File: config.mk
export PLATFORM = ihp-sg13g2
export DESIGN_NAME = instr_fetch_unit
export DESIGN_NICKNAME = d
export VERILOG_FILES = /design/src/rtl/instr_fetch_unit.sv
export SDC_FILE = /design/constraint.sdc
export NUM_CORES = 1
export LEC_CHECK = 0
export BUFFER_PORTS_ARGS = -buffer_cell sg13g2_buf_4
export CAP_MARGIN = 20
export CORE_ASPECT_RATIO = 1.2
export CORE_MARGIN = 22
export CORE_UTILIZATION = 40
export DETAILED_ROUTE_END_ITERATION = 8
export HOLD_SLACK_MARGIN = 0.15
export PLACE_DENSITY = 0.79
export SLEW_MARGIN = 20
export SYNTH_ARGS = -nofsm -noshare
export SYNTH_HDL_FRONTEND = slang
export SYNTH_SLANG_ARGS = --single-unit
File: constraint.sdc
create_clock -name clk -period 3.7 [get_ports clk]
set_input_delay 0.37 -clock clk [delete_from_list [all_inputs] [get_ports clk]]
set_output_delay 0.37 -clock clk [all_outputs]
set_load 0.01 [all_outputs]
File: src/rtl/instr_fetch_unit.sv
// Fetch stage in front of the single-cycle datapath: issues one request per PC to a
// variable-latency instruction memory and presents the word for exactly one execute cycle.
module instr_fetch_unit #(
  parameter int unsigned TIMEOUT     = 15,
  parameter logic [31:0] RESET_INSTR = 32'h0000_0000
) (
  input  logic        clk,
  input  logic        reset,
  input  logic [31:0] pc,
  output logic        imem_req_valid,
  input  logic        imem_req_ready,
  output logic [31:0] imem_req_addr,
  input  logic        imem_resp_valid,
  input  logic [31:0] imem_resp_data,
  output logic [31:0] instruction,
  output logic        instr_valid,
  output logic        pc_advance,
  output logic        fetch_error,
  output logic [31:0] fetch_count
);

  typedef enum logic [2:0] {
    S_IDLE,
    S_REQ,
    S_WAIT,
    S_VALID,
    S_ERROR
  } state_e;

  localparam logic [7:0] TIMEOUT_C = 8'(TIMEOUT);

  state_e      state_q, state_d;
  logic [7:0]  timer_q, timer_d;
  logic [31:0] instr_q, instr_d;
  logic [31:0] count_q, count_d;
  logic        error_q, error_d;
  logic        misaligned;
  logic [7:0]  timer_inc;

  assign misaligned = |pc[1:0];
  assign timer_inc  = timer_q + 8'd1;

  // NOTE: every signal written here gets a default first, so no path leaves it
  // unassigned and no latch is inferred.
  always_comb begin
    state_d        = state_q;
    timer_d        = timer_q;
    instr_d        = instr_q;
    count_d        = count_q;
    error_d        = error_q;
    imem_req_valid = 1'b0;
    instr_valid    = 1'b0;
    pc_advance     = 1'b0;

    case (state_q)
      S_IDLE: begin
        state_d = S_REQ;
      end

      S_REQ: begin
        if (misaligned) begin
          state_d = S_ERROR;
          error_d = 1'b1;
        end else begin
          imem_req_valid = 1'b1;
          if (imem_req_ready) begin
            state_d = S_WAIT;
            timer_d = 8'd0;
          end
        end
      end

      S_WAIT: begin
        // A response in the cycle that would expire the timer still wins.
        if (imem_resp_valid) begin
          instr_d = imem_resp_data;
          state_d = S_VALID;
        end else begin
          timer_d = timer_inc;
          if (timer_inc == TIMEOUT_C) begin
            state_d = S_ERROR;
            error_d = 1'b1;
          end
        end
      end

      S_VALID: begin
        instr_valid = 1'b1;
        pc_advance  = 1'b1;
        count_d     = count_q + 32'd1;
        state_d     = S_REQ;
      end

      S_ERROR: begin
        state_d = S_ERROR;
      end

      default: begin
        state_d = S_IDLE;
      end
    endcase
  end

  // NOTE: state registers use non-blocking assignments so every flop samples
  // the pre-edge values, independent of statement order.
  // NOTE: the instruction register is reset as well because its reset value
  // (a NOP) is visible to the datapath before the first capture.
  always_ff @(posedge clk or negedge reset) begin
    if (!reset) begin
      state_q <= S_IDLE;
      timer_q <= 8'd0;
      instr_q <= RESET_INSTR;
      count_q <= 32'd0;
      error_q <= 1'b0;
    end else begin
      state_q <= state_d;
      timer_q <= timer_d;
      instr_q <= instr_d;
      count_q <= count_d;
      error_q <= error_d;
    end
  end

  assign imem_req_addr = pc;
  assign instruction   = instr_q;
  assign fetch_count   = count_q;
  assign fetch_error   = error_q;

endmodule

==> insert_results.sql, run 1 <==
INSERT INTO impl_metrics (metric_group, metric, value, unit) VALUES
('outcome', 'run_status', 'complete, but fails checks', ''),
('outcome', 'failed_checks', 'fanout limit', ''),
('clock_network', 'cts_inserted_buffers', '17', ''),
('critical_path', 'critical_path.max_fanout', '8', ''),
('synthesis', 'most_frequently_used_cell_type_in_the_post_synthesis_netlist', 'dfrbpq_1', ''),
('timing', 'hold_viol_final', '0', ''),
('floorplan', 'die_height', '180', 'um'),
('global_route', 'grt_max_degree', '17', ''),
('global_route', 'globalRouteOverflowTotal', '0', ''),
('clock_network', 'tritoncts', 'done', ''),
('global_route', 'initial_antenna_violation_count', '0', ''),
('floorplan', 'core_region_area', '14920', 'sq um'),
('detailed_routing', 'ant_nets', '0', ''),
('floorplan', 'fp-row-count', '35', ''),
('floorplan', 'fp.dieW', '157.3', 'um'),
('clock_network', 'cts_hold_repair.buffers', '0', ''),
('power', 'cell_internal_pwr', '1899', 'uW'),
('finish', 'nets', '473', ''),
('finish', 'area_growth', '29.19', '%'),
('floorplan', 'die_area', '28320', 'sq um'),
('timing', 'setup-tns-final', '0', 'ns'),
('detailed_routing', 'route.vias.total', '2347', ''),
('clock_network', 'clk-insertion-delay-late', '0.34', 'ns'),
('critical_path', 'worst_setup_path_start_kind', 'flop', ''),
('finish', 'layout-drive-gt1-share', '31.20', '%'),
('finish', 'antenna_cells_inserted', '0', ''),
('power', 'clock_power_share', '23.1', '%'),
('global_route', 'grt_pass1_wl', '18.03', 'mm'),
('power', 'power-per-cell-area', '291.2', 'nW/um^2'),
('clock_network', 'post_cts_repair_setup_buffers', '0', ''),
('timing', 'timing.final.crit_period', '1.567', 'ns'),
('place', 'gp_congestion', '0.5733', ''),
('detailed_routing', 'metal3_wirelength', '5.387', 'mm'),
('power', 'p_seq_share', '61.1', '%'),
('clock_network', 'clock_tree.buffer_depth', '2', ''),
('synthesis', 'netlist_instances', '301', ''),
('synthesis', 'synthFlopType', 'dfrbpq_1', ''),
('detailed_routing', 'drt_iter0_markers', '66', ''),
('place', 'placedInstanceArea', '7552', 'sq um'),
('detailed_routing', 'via_per_inst', '5.767', ''),
('finish', 'final_design_area_no_fill', '7965', 'sq um'),
('min_path', 'timing.hold.worst.class', 'in -> reg', ''),
('timing', 'drv_fanout', '1', ''),
('synthesis', 'synthesis.area', '6165', 'sq um'),
('detailed_routing', 'wl_metal2', '6.153', 'mm'),
('critical_path', 'cp_data_required_time', '3.92', 'ns'),
('timing', 'timing.final.crit_share', '42.35', '%'),
('power', 'worst_ir_drop_vdd', '2893', 'uV'),
('floorplan', 'start_util', '41.31', '%'),
('synthesis', 'synth_common_cells', 'dfrbpq_1 (76), buf_1 (34), mux2_1 (32), nand2_1 (24), xnor2_1 (20)', ''),
('global_route', 'first_global_vias', '2513', ''),
('power', 'combPwrFrac', '15.8', '%'),
('timing', 'worst-slew-pin-transition', '0.2880', 'ns'),
('timing', 'fmaxAchievable', '638.2', 'MHz'),
('power', 'sw_frac_of_total', '18.10', '%'),
('detailed_routing', 'detailedRoute.firstPassIterationCount', '4', ''),
('run', 'drv.max_cap_violation_count', '0', ''),
('synthesis', 'yosysUniqueCellTypes', '28', ''),
('clock_network', 'cts_sinks', '76', ''),
('synthesis', 'syn_nets', '369', ''),
('clock_network', 'root_buffer', 'buf_4', ''),
('timing', 'slew_headroom', '88.51', '%'),
('global_route', 'grt_util_all_layers', '5.877', '%'),
('critical_path', 'critPathCaptureType', 'flop', ''),
('synthesis', 'synth_seq_area_share', '60.39', '%'),
('critical_path', 'path_class', 'reg -> reg', ''),
('clock_network', 'post_cts_resized', '0', ''),
('floorplan', 'pin_count', '168', ''),
('timing', 'unrepaired_setup_endpoints_after_global_routing', 'no', ''),
('synthesis', 'postSynthRegisterBits', '76', ''),
('power', 'leakagePower', '0.5040', 'uW');
==> flip-flops by register name, indices dropped and copies added, names as in the netlist <==
signal / flops
fetch_count: 32
instruction: 32
timer_q: 8
state_q: 3
fetch_error: 1
==> power groups by stage <==
| stage | sequential (uW) | clock, uW | combinational (uW) |
|---|---|---|---|
| 6_report | 1420 | 535 | 367 |
| 5_1_grt | 1430 | 583 | 400 |
| 4_1_cts | 1420 | 548 | 375 |
| 3_5_place_dp | 1430 | 0 | 376 |
| 3_3_place_gp | 1430 | 0 | 369 |
| 2_1_floorplan | 1440 | 0 | 133 |
==> worst max-delay path: stages, from the launching register on <==
cell      delay [ns]
dfrbpq_1        0.21
nor2b_1         0.23
and2_1          0.18
nand2_1         0.26
buf_1           0.21
buf_1           0.19
mux2_1          0.17
==> routing by layer <==
metal | share of wire [%] | global-route usage (%) | vias to the layer above
Metal1 | - | - | 1263
Metal2 | 53 | 14.06 | 1048
Metal3 | 46 | 9.763 | 36
Metal4 | 1.2 | 0.09479 | 0
Metal5 | 0 | 0 | -
==> cells in the final DEF (no fill, tap or decap) <==
| master | Yosys | final |
|---|---|---|
| buf_4 | 0 | 108 |
| dfrbpq_1 | 76 | 76 |
| mux2_1 | 32 | 32 |
| nand2_1 | 24 | 24 |
| xnor2_1 | 20 | 20 |
| buf_8 | 0 | 16 |
| buf_1 | 34 | 16 |
| inv_1 | 10 | 14 |
| nor2_1 | 14 | 14 |
| nand3_1 | 12 | 12 |
| xor2_1 | 12 | 12 |
| o21ai_1 | 10 | 10 |
| a21oi_1 | 8 | 8 |
| nor3_1 | 6 | 6 |
| and3_1 | 5 | 5 |
| nand4_1 | 5 | 5 |
| or2_1 | 4 | 4 |
| and2_1 | 4 | 4 |
| nor4_1 | 3 | 3 |
| and4_1 | 3 | 3 |
| nand2b_1 | 3 | 3 |
| nor2b_1 | 2 | 2 |
| nand3b_1 | 2 | 2 |
| nor3_2 | 2 | 2 |
| a21o_1 | 2 | 2 |
| or4_1 | 1 | 1 |
| nor4_2 | 1 | 1 |
| a221oi_1 | 1 | 1 |
| a22oi_1 | 1 | 1 |
==> through the flow <==
| stage | worst slack, ns | util, % | instances | power [uW] |
|---|---|---|---|---|
| after global routing | 1.992 | 53.37 | 407 | 2417 |
| after detailed placement | 2.133 | 50.60 | 386 | 1805 |
| after CTS | 2.112 | 53.37 | 407 | 2343 |
| after global placement | 2.180 | 50.60 | 386 | 1796 |
| after floorplan | 2.460 | - | 301 | 1569 |
| final | 2.133 | 53.37 | 407 | 2319 |
==> final timing paths <==
check | start | to | slack (ns) | cells past startpoint
setup / recovery | state_q[1] | instruction[19] | 2.13 | 6
hold / removal | imem_resp_data[0] | instruction[0] | 0.22 | 2
setup reg to reg | state_q[1] | instruction[19] | 2.13 | 6
hold reg to reg | fetch_count[31] | fetch_count[31] | 0.28 | 1
max in group asynchronous | reset | fetch_count[12] | 2.71 | 4
min in group asynchronous | reset | instruction[16] | 0.23 | 1
==> cell type report <==
class | count | area [sq um]
Fill cell | 773 | 6958
Sequential cell | 76 | 3723
Clock inverter | 4 | 21.77
Timing Repair Buffer | 123 | 1669
Multi-Input combinational cell | 177 | 2105
Inverter | 10 | 54.43
Clock buffer | 17 | 391.9
==> kinds of logic (layout without fill, tap and decap cells) <==
group	count (synthesis)	count (layout)	synth area share (%)
AND/OR/NAND/NOR	91	91	13.71
XOR/XNOR	32	32	7.534
AO/OA/AOI/OAI	22	22	3.472
multiplexers	32	32	9.417
flip-flops	76	76	60.39
buffers and inverters	48	154	5.474
Power figures use the tool's default switching activity.
==> run 2: changes to the inputs <==
--- a/config.mk
+++ b/config.mk
@@ -5,6 +5,7 @@
 export SDC_FILE = /design/constraint.sdc
 export NUM_CORES = 1
 export LEC_CHECK = 0
+export ABC_AREA = 1
 export BUFFER_PORTS_ARGS = -buffer_cell sg13g2_buf_4
 export CAP_MARGIN = 20
 export CORE_ASPECT_RATIO = 1.2
==> constraint.sdc (replaced) <==
create_clock -name clk -period 1.5 [get_ports clk]
set_input_delay 0.15 -clock clk [delete_from_list [all_inputs] [get_ports clk]]
set_output_delay 0.15 -clock clk [all_outputs]
set_load 0.01 [all_outputs]
==> run 2 against run 1 <==
  * The flow still finishes with violations (fanout limit)
  * Register-to-register slack worse by 2.0 ns
  * Routed wire length rose by 20%
  * Sequential cell count stayed put
  * Hold slack worse by 0.046 ns
  * Final area grew 11%
  * Critical path depth rose by 5
  * Via count increased by 15%
  * Cell count rose by 22%
  * Global-route usage increased by 0.96 points
  * First-iteration DRC count grew 65%
  * Synthesized area rose by 1.0%
==> insert_results.sql, run 2 <==
INSERT INTO impl_metrics (metric_group, metric, value, unit) VALUES
('place', 'buffer_ports.inserted', '107', ''),
('finish', 'area_of_the_multi_input_gates', '2032', 'sq um'),
('finish', 'area_growth', '42.12', '%'),
('synthesis', 'synth_top_cell_area_share', '59.77', '%'),
('global_route', 'globalRouteOverflowTotal', '0', ''),
('timing', 'fmaxAchievable', '716.1', 'MHz'),
('finish', 'filler_cell_count', '748', ''),
('global_route', 'grt_pass1_wl', '21.44', 'mm'),
('critical_path', 'r2r_cells', '11', ''),
('clock_network', 'cts_inserted_buffers', '17', ''),
('clock_network', 'clk-insertion-delay-late', '0.33', 'ns'),
('timing', 'hold_viol_final', '0', ''),
('timing', 'slew_headroom', '90.95', '%'),
('floorplan', 'die_area', '28540', 'sq um'),
('floorplan', 'fp.dieW', '157.9', 'um'),
('floorplan', 'die_height', '180.7', 'um'),
('synthesis', 'syn-mean-instance-area', '19.17', 'sq um'),
('power', 'leakagePower', '0.4689', 'uW'),
('timing', 'worst_hold_slack', '0.1771', 'ns'),
('synthesis', 'synth_top_cell_by_area', 'dfrbpq_1', ''),
('detailed_routing', 'ant_nets', '0', ''),
('timing', 'setup-tns-final', '0', 'ns'),
('synthesis', 'synth_common_cells', 'dfrbpq_1 (76), buf_1 (36), inv_1 (33), mux2_1 (32), nand2_1 (25)', ''),
('detailed_routing', 'via_per_inst', '5.446', ''),
('synthesis', 'postSynthRegisterBits', '76', ''),
('finish', 'finish.cell_count_without_fillers', '495', ''),
('finish', 'final_cell_mix', 'buf_4 (112), dfrbpq_1 (66), buf_1 (40), inv_1 (36), dlygate4sd3_1 (34)', ''),
('timing', 'final.setup_skew', '0.005131', 'ns'),
('global_route', 'initial_antenna_violation_count', '0', ''),
('floorplan', 'fp-row-count', '35', ''),
('synthesis', 'yosysUniqueCellTypes', '24', ''),
('outcome', 'run_status', 'complete, but fails checks', ''),
('finish', 'nets', '561', ''),
('place', 'placement_stage_worst_setup_slack', '0.01379', 'ns'),
('timing', 'timing.final.crit_share', '93.10', '%'),
('floorplan', 'pin_count', '168', ''),
('timing', 'final-max-slew-violation-count', '0', ''),
('clock_network', 'clock_tree.buffer_depth', '2', ''),
('place', 'gp_congestion', '0.5042', ''),
('clock_network', 'cts_sinks', '76', ''),
('run', 'drv.max_cap_violation_count', '0', ''),
('finish', 'final_common_cell', 'buf_4', ''),
('clock_network', 'cts_htree_levels', '4', ''),
('critical_path', 'critical_path.max_fanout', '6', ''),
('place', 'dp_hpwl', '10.75', 'mm'),
('finish', 'antenna_cells_inserted', '0', ''),
('critical_path', 'worst_setup_path_start_kind', 'flop', ''),
('timing', 'timing.final.crit_period', '1.396', 'ns'),
('synthesis', 'syn_nets', '393', ''),
('finish', 'final-seq-area', '3741', 'sq um'),
('timing', 'worst-slew-pin-transition', '0.2270', 'ns'),
('global_route', 'grt_util_all_layers', '6.842', '%'),
('power', 'power-per-cell-area', '733.5', 'nW/um^2'),
('detailed_routing', 'drt_iter0_markers', '109', ''),
('critical_path', 'ff2ff_setup_slack', '0.10', 'ns'),
('synthesis', 'most_frequently_used_cell_type_in_the_post_synthesis_netlist', 'dfrbpq_1', ''),
('critical_path', 'critPathCaptureType', 'flop', ''),
('outcome', 'failed_checks', 'fanout limit', ''),
('clock_network', 'tritoncts', 'done', ''),
('clock_network', 'root_buffer', 'buf_4', ''),
('finish', 'layout-drive-gt1-share', '32.93', '%'),
('synthesis', 'synth_seq_area_share', '59.77', '%'),
('critical_path', 'path_class', 'reg -> reg', ''),
('global_route', 'grt_max_degree', '17', ''),
('timing', 'drv_fanout', '1', ''),
('synthesis', 'area_contributors_post_synth', 'dfrbpq_1 (60%), mux2_1 (9.3%), buf_1 (4.2%)', ''),
('global_route', 'first_global_vias', '2919', ''),
('critical_path', 'worstPathArrival', '1.60', 'ns'),
('timing', 'finalSetupViolCount', '0', ''),
('min_path', 'timing.hold.worst.class', 'in -> reg', ''),
('floorplan', 'core_region_area', '15050', 'sq um'),
('timing', 'layout_setup_ws', '0.1036', 'ns'),
('power', 'worst_ir_drop_vdd', '13070', 'uV'),
('floorplan', 'start_util', '41.39', '%'),
('synthesis', 'yosys_warnings', '1', ''),
('detailed_routing', 'route.vias.total', '2696', ''),
('synthesis', 'synthFlopType', 'dfrbpq_1', ''),
('clock_network', 'clk_pin_slew_worst_paths', '0.03', 'ns'),
('place', 'post-place-cells', '425', ''),
('floorplan', 'floorplan.tapcells', '0', ''),
('synthesis', 'netlist_instances', '325', ''),
('synthesis', 'synthesis.area', '6229', 'sq um'),
('detailed_routing', 'detailedRoute.firstPassIterationCount', '4', ''),
('detailed_routing', 'post_drt_wl_per_cell', '28.40', 'um'),
('detailed_routing', 'drc', '0', ''),
('detailed_routing', 'wl', '14.06', 'mm'),
('min_path', 'min_path_cells', '5', ''),
('critical_path', 'cp_data_required_time', '1.71', 'ns');
## run 2: changes by cell type in the layout (fill, tap and decap cells not counted), moves of 6 or more
cell	delta
dlygate4sd3_1	+34
buf_1	+24
inv_1	+22
dfrbpq_1	-10
dfrbpq_2	+10
nand2_2	+8
a21oi_1	+7
nor2_2	+7
xnor2_1	-6
## run 2: worst paths after layout
kind | startpoint | to
max | state_q[2] | fetch_count[29]
min | imem_resp_valid | timer_q[4]
max reg2reg | state_q[2] | fetch_count[29]
min reg2reg | fetch_error | fetch_error
max in group asynchronous | reset | timer_q[6]
min in group asynchronous | reset | fetch_count[17]
## run 2: cell families after synthesis
logic type	synth area share, %
AND/OR/NAND/NOR	14.59
flip-flops	59.77
buffers and inverters	7.603
multiplexers	9.321
AO/OA/AOI/OAI	3.350
XOR/XNOR	5.360
## run 2: layer usage
layer   GRT usage, %  wire (um)  vias to the layer above
Metal4        0.2661        265                        0
Metal5             0          0                        -
Metal1             -          -                     1431
Metal3         9.740       5452                       37
Metal2         18.23       8339                     1228
## run 2: final cells by class
| class | instances | area share [%] |
|---|---|---|
| Inverter | 35 | 2.255 |
| Sequential cell | 76 | 42.26 |
| Clock inverter | 4 | 0.2460 |
| Timing Repair Buffer | 186 | 27.85 |
| Multi-Input combinational cell | 177 | 22.96 |
| Clock buffer | 17 | 4.427 |
## run 2: worst max-delay path: stages, from the launching register on
cell and delay [ns]:
dfrbpq_2 0.20, inv_2 0.03, nand3_1 0.13, buf_4 0.13, inv_4 0.04, nand3_1 0.08
nor2b_1 0.10, nand4_1 0.15, nor3_2 0.15, buf_1 0.10, buf_1 0.07, xor2_1 0.09
## run 2: report_power, final
| part | switching (uW) | total [uW] | internal (uW) |
|---|---|---|---|
| combinational | 575 | 1420 | 843 |
| clock | 522 | 1330 | 810 |
| sequential | 242 | 3740 | 3500 |
| total | 1340 | 6490 | 5150 |
## run 2: metrics by stage
stage	area, sq um	power [uW]	utilization, %
floorplan	6229	4292	-
global placement	7740	5048	51.43
detailed placement	7740	5098	51.43
CTS	8731	6495	58.01
global route	8852	6754	58.82
finish	8852	6493	58.82
## run 2: repair_timing
item | in CTS | in global routing
hold endpoints to repair | 38 | 0
setup buffers | 2 | 13
hold buffers | 34 | 0
pin swaps | 0 | 6
endpoints found under the setup margin | 1 | 12
resized for setup | 0 | 11
==> run 3: changes to the inputs <==
--- a/config.mk
+++ b/config.mk
@@ -10,10 +10,10 @@
 export CAP_MARGIN = 20
 export CORE_ASPECT_RATIO = 1.2
 export CORE_MARGIN = 22
-export CORE_UTILIZATION = 40
+export CORE_UTILIZATION = 52
 export DETAILED_ROUTE_END_ITERATION = 8
 export HOLD_SLACK_MARGIN = 0.15
-export PLACE_DENSITY = 0.79
+export PLACE_DENSITY = 0.95
 export SLEW_MARGIN = 20
 export SYNTH_ARGS = -nofsm -noshare
 export SYNTH_HDL_FRONTEND = slang
==> constraint.sdc (replaced) <==
create_clock -name clk -period 1.8 [get_ports clk]
set_input_delay 0.18 -clock clk [delete_from_list [all_inputs] [get_ports clk]]
set_output_delay 0.18 -clock clk [all_outputs]
set_load 0.01 [all_outputs]
==> run 3 against run 2 <==
  * The run still ends with fanout limit unresolved
  * Non-clock buffer count is 19 lower
  * Clock skew is 0.00072 ns higher
  * Global-route usage is 1.6 points higher
  * Largest cell class unchanged
==> insert_results.sql, run 3 (synthesis results as in run 2) <==
INSERT INTO impl_metrics (metric_group, metric, value, unit) VALUES
('floorplan', 'die_area', '23590', 'sq um'),
('timing', 'slew_headroom', '88.69', '%'),
('timing', 'final-max-slew-violation-count', '0', ''),
('detailed_routing', 'wl', '14.31', 'mm'),
('timing', 'finalSetupViolCount', '0', ''),
('global_route', 'globalRouteOverflowTotal', '0', ''),
('outcome', 'failed_checks', 'fanout limit', ''),
('finish', 'nets', '542', ''),
('timing', 'hold_viol_final', '0', ''),
('global_route', 'first_global_vias', '2753', ''),
('global_route', 'grt_util_all_layers', '8.404', '%'),
('clock_network', 'root_buffer', 'buf_4', ''),
('timing', 'timing.final.crit_share', '90.98', '%'),
('critical_path', 'path_class', 'reg -> reg', ''),
('min_path', 'timing.hold.worst.class', 'in -> reg', ''),
('power', 'worst_ir_drop_vdd', '7895', 'uV'),
('detailed_routing', 'drc', '0', ''),
('power', 'leakagePower', '0.2787', 'uW'),
('detailed_routing', 'post_drt_wl_per_cell', '30.05', 'um'),
('timing', 'worst-slew-pin-transition', '0.2835', 'ns'),
('clock_network', 'post_cts_resized', '0', ''),
('timing', 'unrepaired_setup_endpoints_after_global_routing', 'no', ''),
('critical_path', 'worstPathArrival', '1.85', 'ns'),
('floorplan', 'fp.dieW', '143.9', 'um'),
('finish', 'final_cell_mix', 'buf_4 (109), dfrbpq_1 (76), inv_1 (37), dlygate4sd3_1 (35), mux2_1 (32)', ''),
('timing', 'setup-tns-final', '0', 'ns'),
('critical_path', 'cp_data_required_time', '2.01', 'ns'),
('floorplan', 'start_util', '53.50', '%'),
('detailed_routing', 'via_per_inst', '5.878', ''),
('clock_network', 'cts_sinks', '76', ''),
('finish', 'final_common_cell', 'buf_4', ''),
('detailed_routing', 'route.vias.total', '2798', ''),
('clock_network', 'tritoncts', 'done', ''),
('floorplan', 'pin_count', '168', ''),
('timing', 'timing.final.crit_period', '1.638', 'ns'),
('floorplan', 'die_height', '163.9', 'um'),
('outcome', 'run_status', 'complete, but fails checks', ''),
('critical_path', 'critPathCaptureType', 'flop', ''),
('floorplan', 'core_region_area', '11640', 'sq um'),
('run', 'drv.max_cap_violation_count', '0', ''),
('clock_network', 'clk_pin_slew_worst_paths', '0.03', 'ns'),
('global_route', 'initial_antenna_violation_count', '0', ''),
('detailed_routing', 'ant_nets', '0', ''),
('finish', 'area_growth', '39.41', '%'),
('clock_network', 'clk-insertion-delay-late', '0.33', 'ns'),
('critical_path', 'critical_path.max_fanout', '5', ''),
('detailed_routing', 'drt_iter0_markers', '210', ''),
('finish', 'layout-drive-gt1-share', '31.51', '%'),
('detailed_routing', 'detailedRoute.firstPassIterationCount', '4', ''),
('global_route', 'grt_pass1_wl', '20.98', 'mm'),
('timing', 'layout_setup_ws', '0.1623', 'ns'),
('place', 'buffer_ports.inserted', '107', ''),
('floorplan', 'fp-row-count', '31', ''),
('clock_network', 'clock_tree.buffer_depth', '2', ''),
('global_route', 'grt_max_degree', '17', ''),
('clock_network', 'cts_inserted_buffers', '17', ''),
('power', 'power-per-cell-area', '620.6', 'nW/um^2'),
('place', 'dp_hpwl', '10.44', 'mm'),
('timing', 'drv_fanout', '1', ''),
('place', 'placement_stage_worst_setup_slack', '0.1695', 'ns'),
('floorplan', 'floorplan.tapcells', '0', ''),
('finish', 'antenna_cells_inserted', '0', ''),
('timing', 'fmaxAchievable', '610.6', 'MHz'),
('clock_network', 'cts_htree_levels', '4', ''),
('place', 'gp_congestion', '0.5114', ''),
('timing', 'final.setup_skew', '0.005849', 'ns'),
('critical_path', 'worst_setup_path_start_kind', 'flop', '');
## run 3: changes by cell type in the layout (fill, tap and decap cells not counted)
| cell | delta |
|---|---|
| buf_1 | -18 |
| dfrbpq_1 | +10 |
| inv_2 | -1 |
| dfrbpq_2 | -10 |
| buf_4 | -3 |
| dlygate4sd3_1 | +1 |
| buf_2 | +1 |
| inv_1 | +1 |
## run 3: power by group
part           switching (uW)  total (uW)  internal [uW]
combinational             467        1160            691
sequential                207        3120           2910
clock                     437        1110            675
## run 3: worst paths after layout
check                             from               to  slack (ns)  cells after the start
max reg2reg                 state_q[2]  fetch_count[10]        0.16                     11
min reg2reg                fetch_error      fetch_error        0.29                      1
min in group asynchronous        reset  fetch_count[31]        0.45                      2
max in group asynchronous        reset   fetch_count[2]        0.79                      5
min                              pc[1]       timer_q[3]        0.23                      5
max                         state_q[2]  fetch_count[10]        0.16                     11
## run 3: metal layers
metal	wire length, um	part of all wire (%)	global-route usage (%)
Metal3	5093	36	10.40
Metal4	615	4.3	0.1796
Metal5	21	0.15	0
Metal2	8576	60	24.77
## run 3: what timing repair did
| action | in CTS | in global routing |
|---|---|---|
| hold buffers | 35 | 0 |
| endpoints found under the hold margin | 43 | 0 |
| setup buffers | 0 | 0 |
## run 3: layout make-up
class	instances	area [sq um]
Clock inverter	4	21.77
Inverter	35	197.8
Fill cell	425	2959
Sequential cell	76	3723
Multi-Input combinational cell	177	2032
Timing Repair Buffer	167	2317
Clock buffer	17	391.9
## run 3: metrics by stage
step	cell area (sq um)	util [%]	power (uW)	hold WS, ns	cells
2_1_floorplan	6229	-	3577	0.2770	325
3_3_place_gp	7699	66.12	4177	0.2727	420
3_5_place_dp	7699	66.12	4233	0.2814	420
4_1_cts	8684	74.58	5401	0.2064	476
5_1_grt	8684	74.58	5594	0.2155	476
6_report	8684	74.58	5389	0.2252	476
## run 3: critical path: stages (launching register included)
cell and delay, ns:
dfrbpq_1 0.21, inv_2 0.04, nand3_1 0.24, nor3_2 0.20
nand3_1 0.21, nor2_2 0.13, nand2_2 0.10, nor2b_2 0.09
nand2_2 0.08, nor2_2 0.08, nand2_1 0.07, xnor2_1 0.09
